[src/rtl/prt_led_pkg.sv]
// prt_led_pkg: shared mode/state types and constants for the LED controller
package prt_led_pkg;
  typedef enum logic [1:0] {M_OFF, M_ON, M_BLINK, M_BURST} mode_e;
  typedef enum logic [2:0] {S_OFF, S_ON, S_PULSE_ON, S_PULSE_OFF, S_GAP} state_e;
  localparam logic [3:0] GAP_LEN = 4'd8;
  function automatic state_e start_state(mode_e m, logic [3:0] cnt);
    return m == M_OFF ? S_OFF : m == M_ON ? S_ON : (m == M_BURST && cnt == '0) ? S_OFF : S_PULSE_ON;
  endfunction
endpackage

[src/rtl/prt_led_ch.sv]
// prt_led_ch: one LED channel (config registers, blink/burst FSM, optional PRT_LED_PWM_EN duty gate)
module prt_led_ch
  import prt_led_pkg::*;
#(
  parameter int P_IDX      = 0,
  parameter int P_PERIOD_W = 8
) (
  input  logic                  clk,
  input  logic                  rst,
  input  logic                  cfg_wr,
  input  logic [3:0]            cfg_ch,
  input  logic [1:0]            cfg_mode,
  input  logic [P_PERIOD_W-1:0] cfg_period,
  input  logic [3:0]            cfg_cnt,
  input  logic                  sync,
  input  logic                  tick,
`ifdef PRT_LED_PWM_EN
  input  logic [7:0]            cfg_duty,
  input  logic [7:0]            pwm,
`endif
  output logic                  led
);
  mode_e                 mode_q, mode_d;
  state_e                state_q, state_d;
  logic [P_PERIOD_W-1:0] period_q, period_d, phase_q, phase_d, ph_last;
  logic [3:0]            cnt_q, cnt_d, pulse_q, pulse_d;
  logic                  led_q, led_d, wr, ph_end, burst_done, gap_done;
`ifdef PRT_LED_PWM_EN
  logic [7:0]            duty_q, duty_d;
`endif
  // config capture, restart on write/sync, phase/pulse sequencing on ticks
  always_comb begin
    wr = cfg_wr && cfg_ch == 4'(P_IDX);
    mode_d = wr ? mode_e'(cfg_mode) : mode_q;
    period_d = wr ? cfg_period : period_q;
    cnt_d = wr ? cfg_cnt : cnt_q;
    ph_last = period_q == '0 ? '0 : period_q - P_PERIOD_W'(1);
    ph_end = phase_q >= ph_last;
    burst_done = mode_q == M_BURST && pulse_q + 4'd1 == cnt_q;
    gap_done = pulse_q == GAP_LEN - 4'd1;
    state_d = state_q;
    phase_d = phase_q;
    pulse_d = pulse_q;
    if (wr || sync) begin
      state_d = start_state(mode_d, cnt_d);
      phase_d = '0;
      pulse_d = '0;
    end else if (tick && state_q inside {S_PULSE_ON, S_PULSE_OFF, S_GAP}) begin
      phase_d = ph_end ? '0 : phase_q + P_PERIOD_W'(1);
      if (ph_end) begin
        state_d = state_q == S_PULSE_ON ? S_PULSE_OFF :
                  state_q == S_PULSE_OFF ? (burst_done ? S_GAP : S_PULSE_ON) :
                  (gap_done ? S_PULSE_ON : S_GAP);
        pulse_d = state_q == S_PULSE_ON ? pulse_q :
                  state_q == S_PULSE_OFF ? ((burst_done || mode_q != M_BURST) ? '0 : pulse_q + 4'd1) :
                  (gap_done ? '0 : pulse_q + 4'd1);
      end
    end
    led_d = state_d == S_ON || state_d == S_PULSE_ON;
`ifdef PRT_LED_PWM_EN
    duty_d = wr ? cfg_duty : duty_q;
    led_d = led_d && pwm < duty_d;
`endif
  end
  // channel registers
  always_ff @(posedge clk) begin
    if (rst) begin
      mode_q <= M_OFF;
      state_q <= S_OFF;
      period_q <= '0;
      phase_q <= '0;
      cnt_q <= '0;
      pulse_q <= '0;
      led_q <= 1'b0;
`ifdef PRT_LED_PWM_EN
      duty_q <= 8'hFF;
`endif
    end else begin
      mode_q <= mode_d;
      state_q <= state_d;
      period_q <= period_d;
      phase_q <= phase_d;
      cnt_q <= cnt_d;
      pulse_q <= pulse_d;
      led_q <= led_d;
`ifdef PRT_LED_PWM_EN
      duty_q <= duty_d;
`endif
    end
  end
  assign led = led_q;
endmodule

[src/rtl/prt_led_ctl.sv]
// prt_led_ctl: multi-channel LED controller with shared tick prescaler; PRT_LED_PWM_EN adds duty gating
module prt_led_ctl
  import prt_led_pkg::*;
#(
  parameter int P_CHANNELS = 4,
  parameter int P_PRESCALE = 100000,
  parameter int P_PERIOD_W = 8
) (
  input  logic                  CLK_IN,
  input  logic                  RST_IN,
  input  logic                  CFG_WR_IN,
  input  logic [3:0]            CFG_CH_IN,
  input  logic [1:0]            CFG_MODE_IN,
  input  logic [P_PERIOD_W-1:0] CFG_PERIOD_IN,
  input  logic [3:0]            CFG_CNT_IN,
  input  logic [7:0]            CFG_DUTY_IN,
  input  logic                  SYNC_IN,
  output logic [P_CHANNELS-1:0] LED_OUT
);
  localparam int PRE_W = $clog2(P_PRESCALE);
  logic [PRE_W-1:0] pre_q, pre_d;
  logic             tick;
`ifdef PRT_LED_PWM_EN
  logic [7:0]       pwm_q, pwm_d;
`else
  logic             unused_duty;
  assign unused_duty = ^CFG_DUTY_IN;
`endif
  // shared prescaler: tick on the cycle it wraps, SYNC realigns it
  always_comb begin
    tick = pre_q == PRE_W'(P_PRESCALE - 1);
    pre_d = (SYNC_IN || tick) ? '0 : pre_q + PRE_W'(1);
`ifdef PRT_LED_PWM_EN
    pwm_d = pwm_q + 8'd1;
`endif
  end
  // prescaler and free-running PWM counter registers
  always_ff @(posedge CLK_IN) begin
    if (RST_IN) begin
      pre_q <= '0;
`ifdef PRT_LED_PWM_EN
      pwm_q <= '0;
`endif
    end else begin
      pre_q <= pre_d;
`ifdef PRT_LED_PWM_EN
      pwm_q <= pwm_d;
`endif
    end
  end
  for (genvar i = 0; i < P_CHANNELS; i++) begin : g_ch
    prt_led_ch #(
      .P_IDX      (i),
      .P_PERIOD_W (P_PERIOD_W)
    ) u_ch (
      .clk        (CLK_IN),
      .rst        (RST_IN),
      .cfg_wr     (CFG_WR_IN),
      .cfg_ch     (CFG_CH_IN),
      .cfg_mode   (CFG_MODE_IN),
      .cfg_period (CFG_PERIOD_IN),
      .cfg_cnt    (CFG_CNT_IN),
      .sync       (SYNC_IN),
      .tick       (tick),
`ifdef PRT_LED_PWM_EN
      .cfg_duty   (CFG_DUTY_IN),
      .pwm        (pwm_q),
`endif
      .led        (LED_OUT[i])
    );
  end
endmodule

[config.mk]
export PLATFORM = ihp-sg13g2
export DESIGN_NAME = prt_led_ctl
export DESIGN_NICKNAME = d
export VERILOG_FILES = /design/src/rtl/prt_led_pkg.sv /design/src/rtl/prt_led_ch.sv /design/src/rtl/prt_led_ctl.sv
export SDC_FILE = /design/constraint.sdc
export NUM_CORES = 1
export LEC_CHECK = 0
export BUFFER_PORTS_ARGS = -buffer_cell sg13g2_buf_1
export CAP_MARGIN = 20
export CORE_MARGIN = 24
export CORE_UTILIZATION = 38
export DETAILED_ROUTE_END_ITERATION = 10
export PLACE_DENSITY = 0.57
export SETUP_SLACK_MARGIN = 0.15
export SYNTH_ARGS = -nofsm -noshare
export SYNTH_HDL_FRONTEND = slang
export SYNTH_SLANG_ARGS = --single-unit
[constraint.sdc]
create_clock -name CLK_IN -period 2.8 [get_ports CLK_IN]
set_clock_uncertainty 0.15 [all_clocks]
set_input_delay 0.56 -clock CLK_IN [delete_from_list [all_inputs] [get_ports CLK_IN]]
set_output_delay 0.56 -clock CLK_IN [all_outputs]
set_load 0.005 [all_outputs]
==> metrics.yaml, run 1 <==
setup_path:
  critPathKind: "flip-flop to flip-flop"
  cp_cell_sequence: "or2_1 -> nor4_2 -> nand4_1 -> a221oi_1 -> a21o_1 -> nand4_1 -> xor2_1 -> nor3_1"
  crit_fanout: 5
  path_depth: 8
  worstPathArrival_ns: 2.42
  reg2regPathDepth: 8
  worst-path-buf-inv: 0
  critPathTopFamily: "simple AND/OR/NAND/NOR gates"
  cp_common_cell: "nand4_1"
  end_kind: "flip-flop"
  slowest_delay_ns: 0.42
  cp_slowest_cell: "a221oi_1"
  crit_path_start_kind: "flip-flop"
  cp_data_required_time_ns: 2.88
timing:
  setup_viol: 0
  setup-tns-final_ns: 0
  worst_pin_slew_ns: 0.525
  drv_fanout: 1
  min_period_over_period: 0.838
  finalHoldViolations: 0
  finalMaxSlewViolations: 0
  max_freq_mhz: 426
  slew_headroom: 0.790
  rsz0062_at_grt: "no"
  post-route-min-period_ns: 2.35
power_and_ir_drop:
  p_per_area_nw_per_um2: 294
  power.total_w: 0.00529
  leakagePower_nw: 1490
  vdd_drop_max_uv: 5560
clock_tree:
  ctsResizeCount: 0
  clk_latency_ns: 0.38
  cts_tree: "done"
  h-tree-depth: 5
  cts_num_sinks: 137
  cts_setup_buffers: 0
  cts_buffer_depth: 3
  root_buffer: "buf_8"
  clk_pin_slew_worst_paths_ns: 0.02
  cts_hold_buf: 0
  cts_made_buffers: 49
logic_synthesis:
  synthCells: 1101
  synth_flop_cell: "dfrbpq_1"
  syn_area_per_cell_um2: 14.3
  syn_area_um2: 15700
  synth.distinct_cells: 37
  yosys_warnings: 1
  synth-seq-cells: 137
  seq_area_frac_synth: 0.427
die:
  tap_cells: 0
  start_util: 0.387
  chipWidth_um: 251
  die_area_um2: 63200
  io_pins: 34
  rows: 53
  core_um2: 40700
  die_y_um: 251
final_layout:
  post-route-util: 0.443
  antenna_cells: 0
  drive_gt1_frac: 0.0527
  areaGrowthSynthToFinish_pct: 14.5
  layout.nets: 1295
route:
  drc_errors: 0
  drtIter0Drc: 329
  top_layer_used: "Metal5"
  routed_via_density: 5.67
  route.vias.total: 7217
  drt_pre_antenna_iters: 4
  finalWirelength_um: 28400
  ant_nets: 0
  metal4_length_um: 735
  metal2_length_um: 15300
  wl_metal3_um: 12300
  routedWlPerCell_um: 22.4
status:
  status: "complete, but fails checks"
  violations: "max-fanout violations"
global_route:
  grt_pass1_vias: 7373
  grt_max_degree: 17
  grtUsageTotal: 0.0619
  grt.overflow.total: 0
  antenna_found_initial: 0
  grt_pass1_wl_um: 46000
worst_hold_path:
  worstHoldPathType: "flip-flop to flip-flop"
  min_path_cells: 1
place:
  dpl.hpwl_um: 21000
  gp_congestion: 0.430
  io_buffers: 25
run:
  maxCapViolations: 0
-- cells in the final DEF, fill, tap and decap left out --
master      n
a21o_1     10
a21oi_1   100
a21oi_2     2
a221oi_1   16
a22oi_1    15
and2_1     35
and3_1     10
and3_2      1
and4_1      6
buf_1      68
buf_16     16
buf_8      33
dfrbpq_1  137
inv_1      65
mux2_1     14
nand2_1   173
nand2_2     1
nand2b_1   40
nand3_1    27
nand3b_1   10
nand4_1    20
nor2_1     83
nor2_2      5
nor2b_1    39
nor2b_2     1
nor3_1     24
nor3_2      5
nor4_1     19
nor4_2      3
o21ai_1    58
or2_1      15
or3_1       4
or4_1      10
tiehi     137
xnor2_1    54
xor2_1     16
-- cell type report --
cell class / instances / area (um^2)
clock buffers: 49 / 1500
clock inverters: 9 / 49.0
fillers: 2526 / 22700
inverters: 56 / 305
multi-input cells: 816 / 7950
flip-flops and latches: 137 / 6710
tie cells: 137 / 994
repair buffers: 68 / 494
-- worst paths after layout --
check	start	to	slack, ns
worst max register to register	pre_q[13]	g_ch[1].u_ch.led	0.45
worst max-delay path	pre_q[13]	g_ch[1].u_ch.led	0.45
worst min-delay path	pre_q[0]	pre_q[0]	0.15
worst min register to register	pre_q[0]	pre_q[0]	0.15
-- worst reg2reg max path, stage by stage (launching register included) --
cell and delay [ns]:
dfrbpq_1 0.20, or2_1 0.13, nor4_2 0.25, nand4_1 0.40
a221oi_1 0.42, a21o_1 0.21, nand4_1 0.17, xor2_1 0.14
nor3_1 0.14
-- routing by layer --
layer   up-vias  global-route usage
Metal4        2                   0
Metal1     3974                   -
Metal2     3151               0.156
Metal3       90              0.0980
Metal5        -                   0
-- flip-flops by register name, indices dropped and copies added, names as in the netlist --
name                count
g_ch.u_ch.cnt_q        16
g_ch.u_ch.period_q     32
g_ch.u_ch.phase_q      32
g_ch.u_ch.mode_q        8
g_ch.u_ch.pulse_q      16
g_ch.u_ch.led           4
pre_q                  17
g_ch.u_ch.state_q      12
-- stage by stage --
step | std cells | area, um^2 | hold WS [ns] | worst slack, ns
floorplan | 1237 | 16700 | 0.117 | 0.874
global placement | 1214 | 16400 | 0.139 | 0.515
detailed placement | 1214 | 16400 | 0.144 | 0.476
CTS | 1272 | 18000 | 0.151 | 0.492
global route | 1272 | 18000 | 0.167 | 0.297
finish | 1272 | 18000 | 0.146 | 0.454
-- synth_stat cells, types with 10 or more instances --
cell | count | area share
xnor2_1 | 54 | 0.050
nand3b_1 | 10 | 0.0081
inv_1 | 56 | 0.019
a22oi_1 | 15 | 0.010
and2_1 | 35 | 0.020
nor3_1 | 24 | 0.014
a21o_1 | 10 | 0.0081
nand2b_1 | 40 | 0.023
mux2_1 | 14 | 0.016
o21ai_1 | 58 | 0.033
a221oi_1 | 16 | 0.015
nand2_1 | 173 | 0.080
xor2_1 | 16 | 0.015
nand3_1 | 27 | 0.016
buf_2 | 11 | 0.0063
or4_1 | 10 | 0.0092
nor2_1 | 83 | 0.038
a21oi_1 | 100 | 0.058
and3_1 | 10 | 0.0081
buf_1 | 71 | 0.033
nor2b_1 | 39 | 0.023
nor4_1 | 19 | 0.013
nand4_1 | 20 | 0.014
or2_1 | 15 | 0.0087
dfrbpq_1 | 137 | 0.43
-- power by group --
group          switching [W]  internal [W]  total [W]
Combinational       0.000111     0.0000490   0.000160
Sequential         0.0000108       0.00267    0.00268
Clock               0.000738       0.00170    0.00244
-- cells by family (layout without fill, tap and decap cells) --
| family | after synthesis | count (layout) | share of synthesized area |
|---|---|---|---|
| and+or+nand+nor | 531 | 531 | 0.298 |
| DFF | 137 | 137 | 0.427 |
| AOI/OAI and AO/OA | 201 | 201 | 0.126 |
| muxes | 14 | 14 | 0.0162 |
| xor gates and xnor gates | 70 | 70 | 0.0646 |
| buffers and inverters | 147 | 182 | 0.0674 |
| other | 1 | 137 | 0.000462 |
No activity file was read; power rests on OpenSTA's default activity.
==> inputs of run 2 (changes only) <==
clock period = 2.44 ns   (was 2.8 ns; I/O delays follow)
==> run 2 against run 1 <==
  * The run still ends with max-fanout violations unresolved
  * Combinational power grew 14%
  * Cell count up 0.71%
  * Die area stayed put
  * Largest cell class unchanged
==> metrics.yaml, run 2 (synthesized netlist as in run 1, its figures left out) <==
final_layout:
  antenna_cells: 0
  layout.nets: 1304
  areaGrowthSynthToFinish_pct: 15.1
  layout_commonest_cell: "nand2_1"
  post-route-util: 0.445
  top_regs: "g_ch.u_ch.period_q (32), g_ch.u_ch.phase_q (32), pre_q (17)"
  design_area_um2: 18100
  layout_common_cells: "nand2_1 (173), dfrbpq_1 (137), tiehi (137)"
  drive_gt1_frac: 0.0562
timing:
  finalHoldViolations: 0
  finalMaxSlewViolations: 0
  slew_headroom: 0.834
  worst_pin_slew_ns: 0.417
  min_period_over_period: 0.855
  post-route-min-period_ns: 2.09
  setup_viol: 0
  drv_fanout: 1
  setup-tns-final_ns: 0
  rsz0062_at_grt: "no"
  max_freq_mhz: 479
die:
  core_um2: 40700
  die_area_um2: 63200
  die_y_um: 251
  chipWidth_um: 251
  start_util: 0.387
  tap_cells: 0
  io_pins: 34
  rows: 53
setup_path:
  r2r_start: "g_ch[1].u_ch.period_q[0]"
  worstPathArrival_ns: 2.18
  cp_data_required_time_ns: 2.54
  slowest_delay_ns: 0.32
  reg2regPathDepth: 10
  cp_cell_sequence: "or4_1 -> nor3_1 -> nand3_1 -> and3_1 -> a221oi_1 -> buf_1 -> nand2_2 -> or2_1 -> or4_1 -> a21oi_2"
  cp_slowest_cell: "or4_1"
  cp_common_cell: "or4_1"
  end_kind: "flip-flop"
  crit_fanout: 7
  setup.worst_path.start: "g_ch[1].u_ch.period_q[0]"
  crit_path_start_kind: "flip-flop"
  critPathKind: "flip-flop to flip-flop"
place:
  io_buffers: 25
  placed_area_um2: 16500
  dpl.hpwl_um: 21000
  gp_congestion: 0.431
route:
  route.vias.total: 7297
  routed_via_density: 5.70
  drt_pre_antenna_iters: 4
  metal4_length_um: 614
  ant_nets: 0
  metal2_length_um: 15500
  routedWlPerCell_um: 22.1
  wl_metal3_um: 12300
  drc_errors: 0
  finalWirelength_um: 28400
  drtIter0Drc: 399
global_route:
  grt_max_degree: 17
  grtUsageTotal: 0.0612
  grt.overflow.total: 0
  grt_pass1_vias: 7269
  antenna_found_initial: 0
  grt_pass1_wl_um: 45400
clock_tree:
  root_buffer: "buf_8"
  h-tree-depth: 5
  cts_made_buffers: 49
  cts_tree: "done"
  clk_pin_slew_worst_paths_ns: 0.03
  cts_num_sinks: 137
  clk_latency_ns: 0.37
  ctsResizeCount: 0
  cts_buffer_depth: 3
power_and_ir_drop:
  p_per_area_nw_per_um2: 335
  leakagePower_nw: 1480
  vdd_drop_max_uv: 12100
  power.total_w: 0.00605
worst_hold_path:
  min_path_cells: 1
  worstHoldPathType: "flip-flop to flip-flop"
  worstHoldStart: "pre_q[0]"
status:
  status: "complete, but fails checks"
  violations: "max-fanout violations"
run:
  maxCapViolations: 0
run 2: changes by cell type in the layout (fill, tap and decap cells not counted):
cell	previous run	this run
buf_1	68	72
buf_2	0	3
buf_4	0	1
buf_8	33	34
run 2: routing by layer:
metal   track usage  vias up  share of wire
Metal5            0        -              0
Metal4     0.000278        0          0.022
Metal3       0.0972      104           0.43
Metal2        0.153     3193           0.55
Metal1            -     4000              -
run 2: critical path, delay by kind of cell, from the launching register on:
kind            cells  cell delay [ns]
simple gates        7             1.24
flops               1             0.21
compound gates      2             0.19
buf+inv             1             0.16
run 2: worst paths after layout:
check | to | slack, ns
worst max-delay path | g_ch[1].u_ch.pulse_q[3] | 0.35
worst min-delay path | pre_q[0] | 0.15
worst max register to register | g_ch[1].u_ch.pulse_q[3] | 0.35
worst min register to register | pre_q[0] | 0.15
run 2: metrics by stage:
step,std cells,hold WS (ns),worst slack (ns)
global route,1281,0.163,0.151
floorplan,1237,0.117,0.586
global placement,1218,0.140,0.235
finish,1281,0.149,0.353
CTS,1276,0.148,0.220
detailed placement,1218,0.142,0.210
run 2: power by group:
part	total [W]	switching, W	internal [W]
clock	0.00279	0.000836	0.00195
sequential	0.00308	0.0000126	0.00307
combinational	0.000183	0.000127	0.0000568
run 2: layout make-up:
type	count	area (um^2)
tie cells	137	994
clock inverters	9	49.0
repair buffers	77	588
clock buffers	49	1500
fillers	2507	22600
multi-input cells	816	7950
flip-flops and latches	137	6710
inverters	56	305
run 2: what timing repair did:
action                                  4_1_cts  5_1_grt
hold buffers                                  0        0
setup buffers                                 0        5
endpoints found under the setup margin        0        9
==> inputs of run 3 (changes only) <==
CORE_ASPECT_RATIO = 1.1   (was unset)
==> run 3 against run 2 <==
  * The run still ends with max-fanout violations unresolved
  * Worst setup slack worse by 0.0047 ns
  * Core utilization is 0.40 points higher
  * Sequential power hardly changed
  * Cell count is 0.16% higher
  * Count of clock-buffer cells in the layout stayed put
  * Combinational power hardly changed
  * Non-clock buffer count is 2 higher
  * Total power is 0.23% lower
  * Critical path depth is 1 lower
  * Clock power hardly changed
  * Die area hardly changed
  * Worst hold slack worse by 0.0087 ns
  * Largest cell class unchanged
==> metrics.yaml, run 3 (synthesized netlist as in run 1, its figures left out) <==
status:
  status: "complete, but fails checks"
  violations: "max-fanout violations"
die:
  chipWidth_um: 242
  die_area_um2: 63200
  start_util: 0.390
  io_pins: 34
  die_y_um: 261
  rows: 55
  core_um2: 40300
  tap_cells: 0
setup_path:
  cp_data_required_time_ns: 2.52
  worstPathArrival_ns: 2.17
  cp_common_cell: "nand4_1"
  critPathTopFamily: "simple AND/OR/NAND/NOR gates"
  r2r_end: "g_ch[0].u_ch.pulse_q[2]"
  path_depth: 9
  slowest_delay_ns: 0.25
  reg2regPathDepth: 9
  r2r_start: "pre_q[2]"
  end_kind: "flip-flop"
  crit_fanout: 6
  cp_slowest_cell: "and4_1"
  cp_cell_sequence: "nand4_1 -> nor2_2 -> and4_1 -> nand4_1 -> a21oi_2 -> or2_1 -> o21ai_1 -> or4_1 -> a21oi_1"
  worst-path-buf-inv: 0
  crit_path_end: "g_ch[0].u_ch.pulse_q[2]"
  setup.worst_path.start: "pre_q[2]"
  crit_path_start_kind: "flip-flop"
  critPathKind: "flip-flop to flip-flop"
  r2r_slack_ns: 0.35
final_layout:
  drive_gt1_frac: 0.0561
  antenna_cells: 0
  layout.nets: 1306
  layout_commonest_cell: "nand2_1"
  layout_common_cells: "nand2_1 (173), dfrbpq_1 (137), tiehi (137)"
  top_regs: "g_ch.u_ch.period_q (32), g_ch.u_ch.phase_q (32), pre_q (17)"
  post-route-util: 0.449
  areaGrowthSynthToFinish_pct: 15.1
clock_tree:
  clk_latency_ns: 0.37
  h-tree-depth: 5
  cts_tree: "done"
  cts_num_sinks: 137
  root_buffer: "buf_8"
  clk_pin_slew_worst_paths_ns: 0.03
  cts_buffer_depth: 3
  ctsResizeCount: 0
  cts_hold_buf: 0
  cts_made_buffers: 49
timing:
  worst_pin_slew_ns: 0.489
  setup-tns-final_ns: 0
  slew_headroom: 0.805
  setup_viol: 0
  drv_fanout: 1
  max_freq_mhz: 478
  rsz0062_at_grt: "no"
  finalMaxSlewViolations: 0
  min_period_over_period: 0.857
  post-route-min-period_ns: 2.09
  finalHoldViolations: 0
power_and_ir_drop:
  netSwitchingFraction: 0.159
  seqPwrFrac: 0.510
  vdd_drop_max_uv: 7200
  power_frac_comb: 0.030
  power.internal_w: 0.00508
  p_clk_frac: 0.460
  p_sw_w: 0.000961
  leakagePower_nw: 1460
  p_per_area_nw_per_um2: 334
route:
  drc_errors: 0
  routed_via_density: 5.71
  ant_nets: 0
  routedWlPerCell_um: 21.4
  metal4_length_um: 751
  wl_metal3_um: 11400
  drtIter0Drc: 362
  drt_pre_antenna_iters: 4
  route.vias.total: 7322
  finalWirelength_um: 27500
  metal2_length_um: 15300
global_route:
  grt_pass1_vias: 7200
  grtUsageTotal: 0.0590
  antenna_found_initial: 0
  grt.overflow.total: 0
  grt_pass1_wl_um: 44600
  busiest_layer: "Metal2"
  use_metal3: 0.0894
  grt_use_metal2: 0.152
  grt_max_degree: 17
  grt.metal4_usage: 0.000886
run:
  maxCapViolations: 0
worst_hold_path:
  worstHoldPathType: "flip-flop to flip-flop"
place:
  io_buffers: 25
  dpl.hpwl_um: 20700
  gp_congestion: 0.457
==> run 3: cell types whose count changed in the layout (fill, tap and decap cells not counted), sizes merged <==
cell | previous run | this run
buf | 126 | 128
==> run 3: worst min path at each step <==
stage | to | cells past startpoint | startpoint
after floorplan | pre_q[0] | 1 | pre_q[0]
after global placement | pre_q[0] | 1 | pre_q[0]
after detailed placement | pre_q[0] | 1 | pre_q[0]
after CTS | pre_q[0] | 1 | pre_q[0]
after global routing | pre_q[0] | 1 | pre_q[0]
final | pre_q[0] | 1 | pre_q[0]
==> run 3: power groups by stage <==
stage,registers (W),clock network (W),logic (W)
2_1_floorplan,0.00310,0,0.000132
3_3_place_gp,0.00310,0,0.000181
3_5_place_dp,0.00310,0,0.000181
4_1_cts,0.00308,0.00283,0.000182
5_1_grt,0.00308,0.00295,0.000211
6_report,0.00308,0.00278,0.000184
==> run 3: layout make-up <==
| cell class | count | area (um^2) |
|---|---|---|
| fill | 2496 | 22200 |
| multi-input combinational | 816 | 7950 |
| sequential | 137 | 6710 |
| clock buffer | 49 | 1500 |
| tie | 137 | 994 |
| timing repair buffer | 79 | 588 |
| inverter | 56 | 305 |
| clock inverter | 9 | 49.0 |
==> run 3: what timing repair did <==
action,4_1_cts,5_1_grt
endpoints found under the setup margin,0,21
setup buffers,0,9
endpoints found under the hold margin,0,0
==> run 3: routing by layer <==
metal   part of all wire  vias up
Metal1                 -     4006
Metal5           0.00066        -
Metal4             0.027        2
Metal3              0.41      104
Metal2              0.56     3210
==> run 3: worst reg2reg max path: cells and delay by family, from the launching register on <==
kind / cells / stage delay (ns)
AND/OR/NAND/NOR: 6 / 1.19
AO/OA/AOI/OAI: 3 / 0.41
flip-flops: 1 / 0.20
==> run 3: through the flow <==
step | instance area (um^2) | hold slack (ns) | total power (W) | worst slack [ns] | std cells
after global placement | 16500 | 0.138 | 0.00329 | 0.247 | 1216
after CTS | 18000 | 0.143 | 0.00609 | 0.230 | 1274
final | 18100 | 0.140 | 0.00604 | 0.348 | 1283
after detailed placement | 16500 | 0.135 | 0.00329 | 0.250 | 1216
after global routing | 18100 | 0.173 | 0.00624 | 0.164 | 1283
after floorplan | 16700 | 0.117 | 0.00323 | 0.586 | 1237
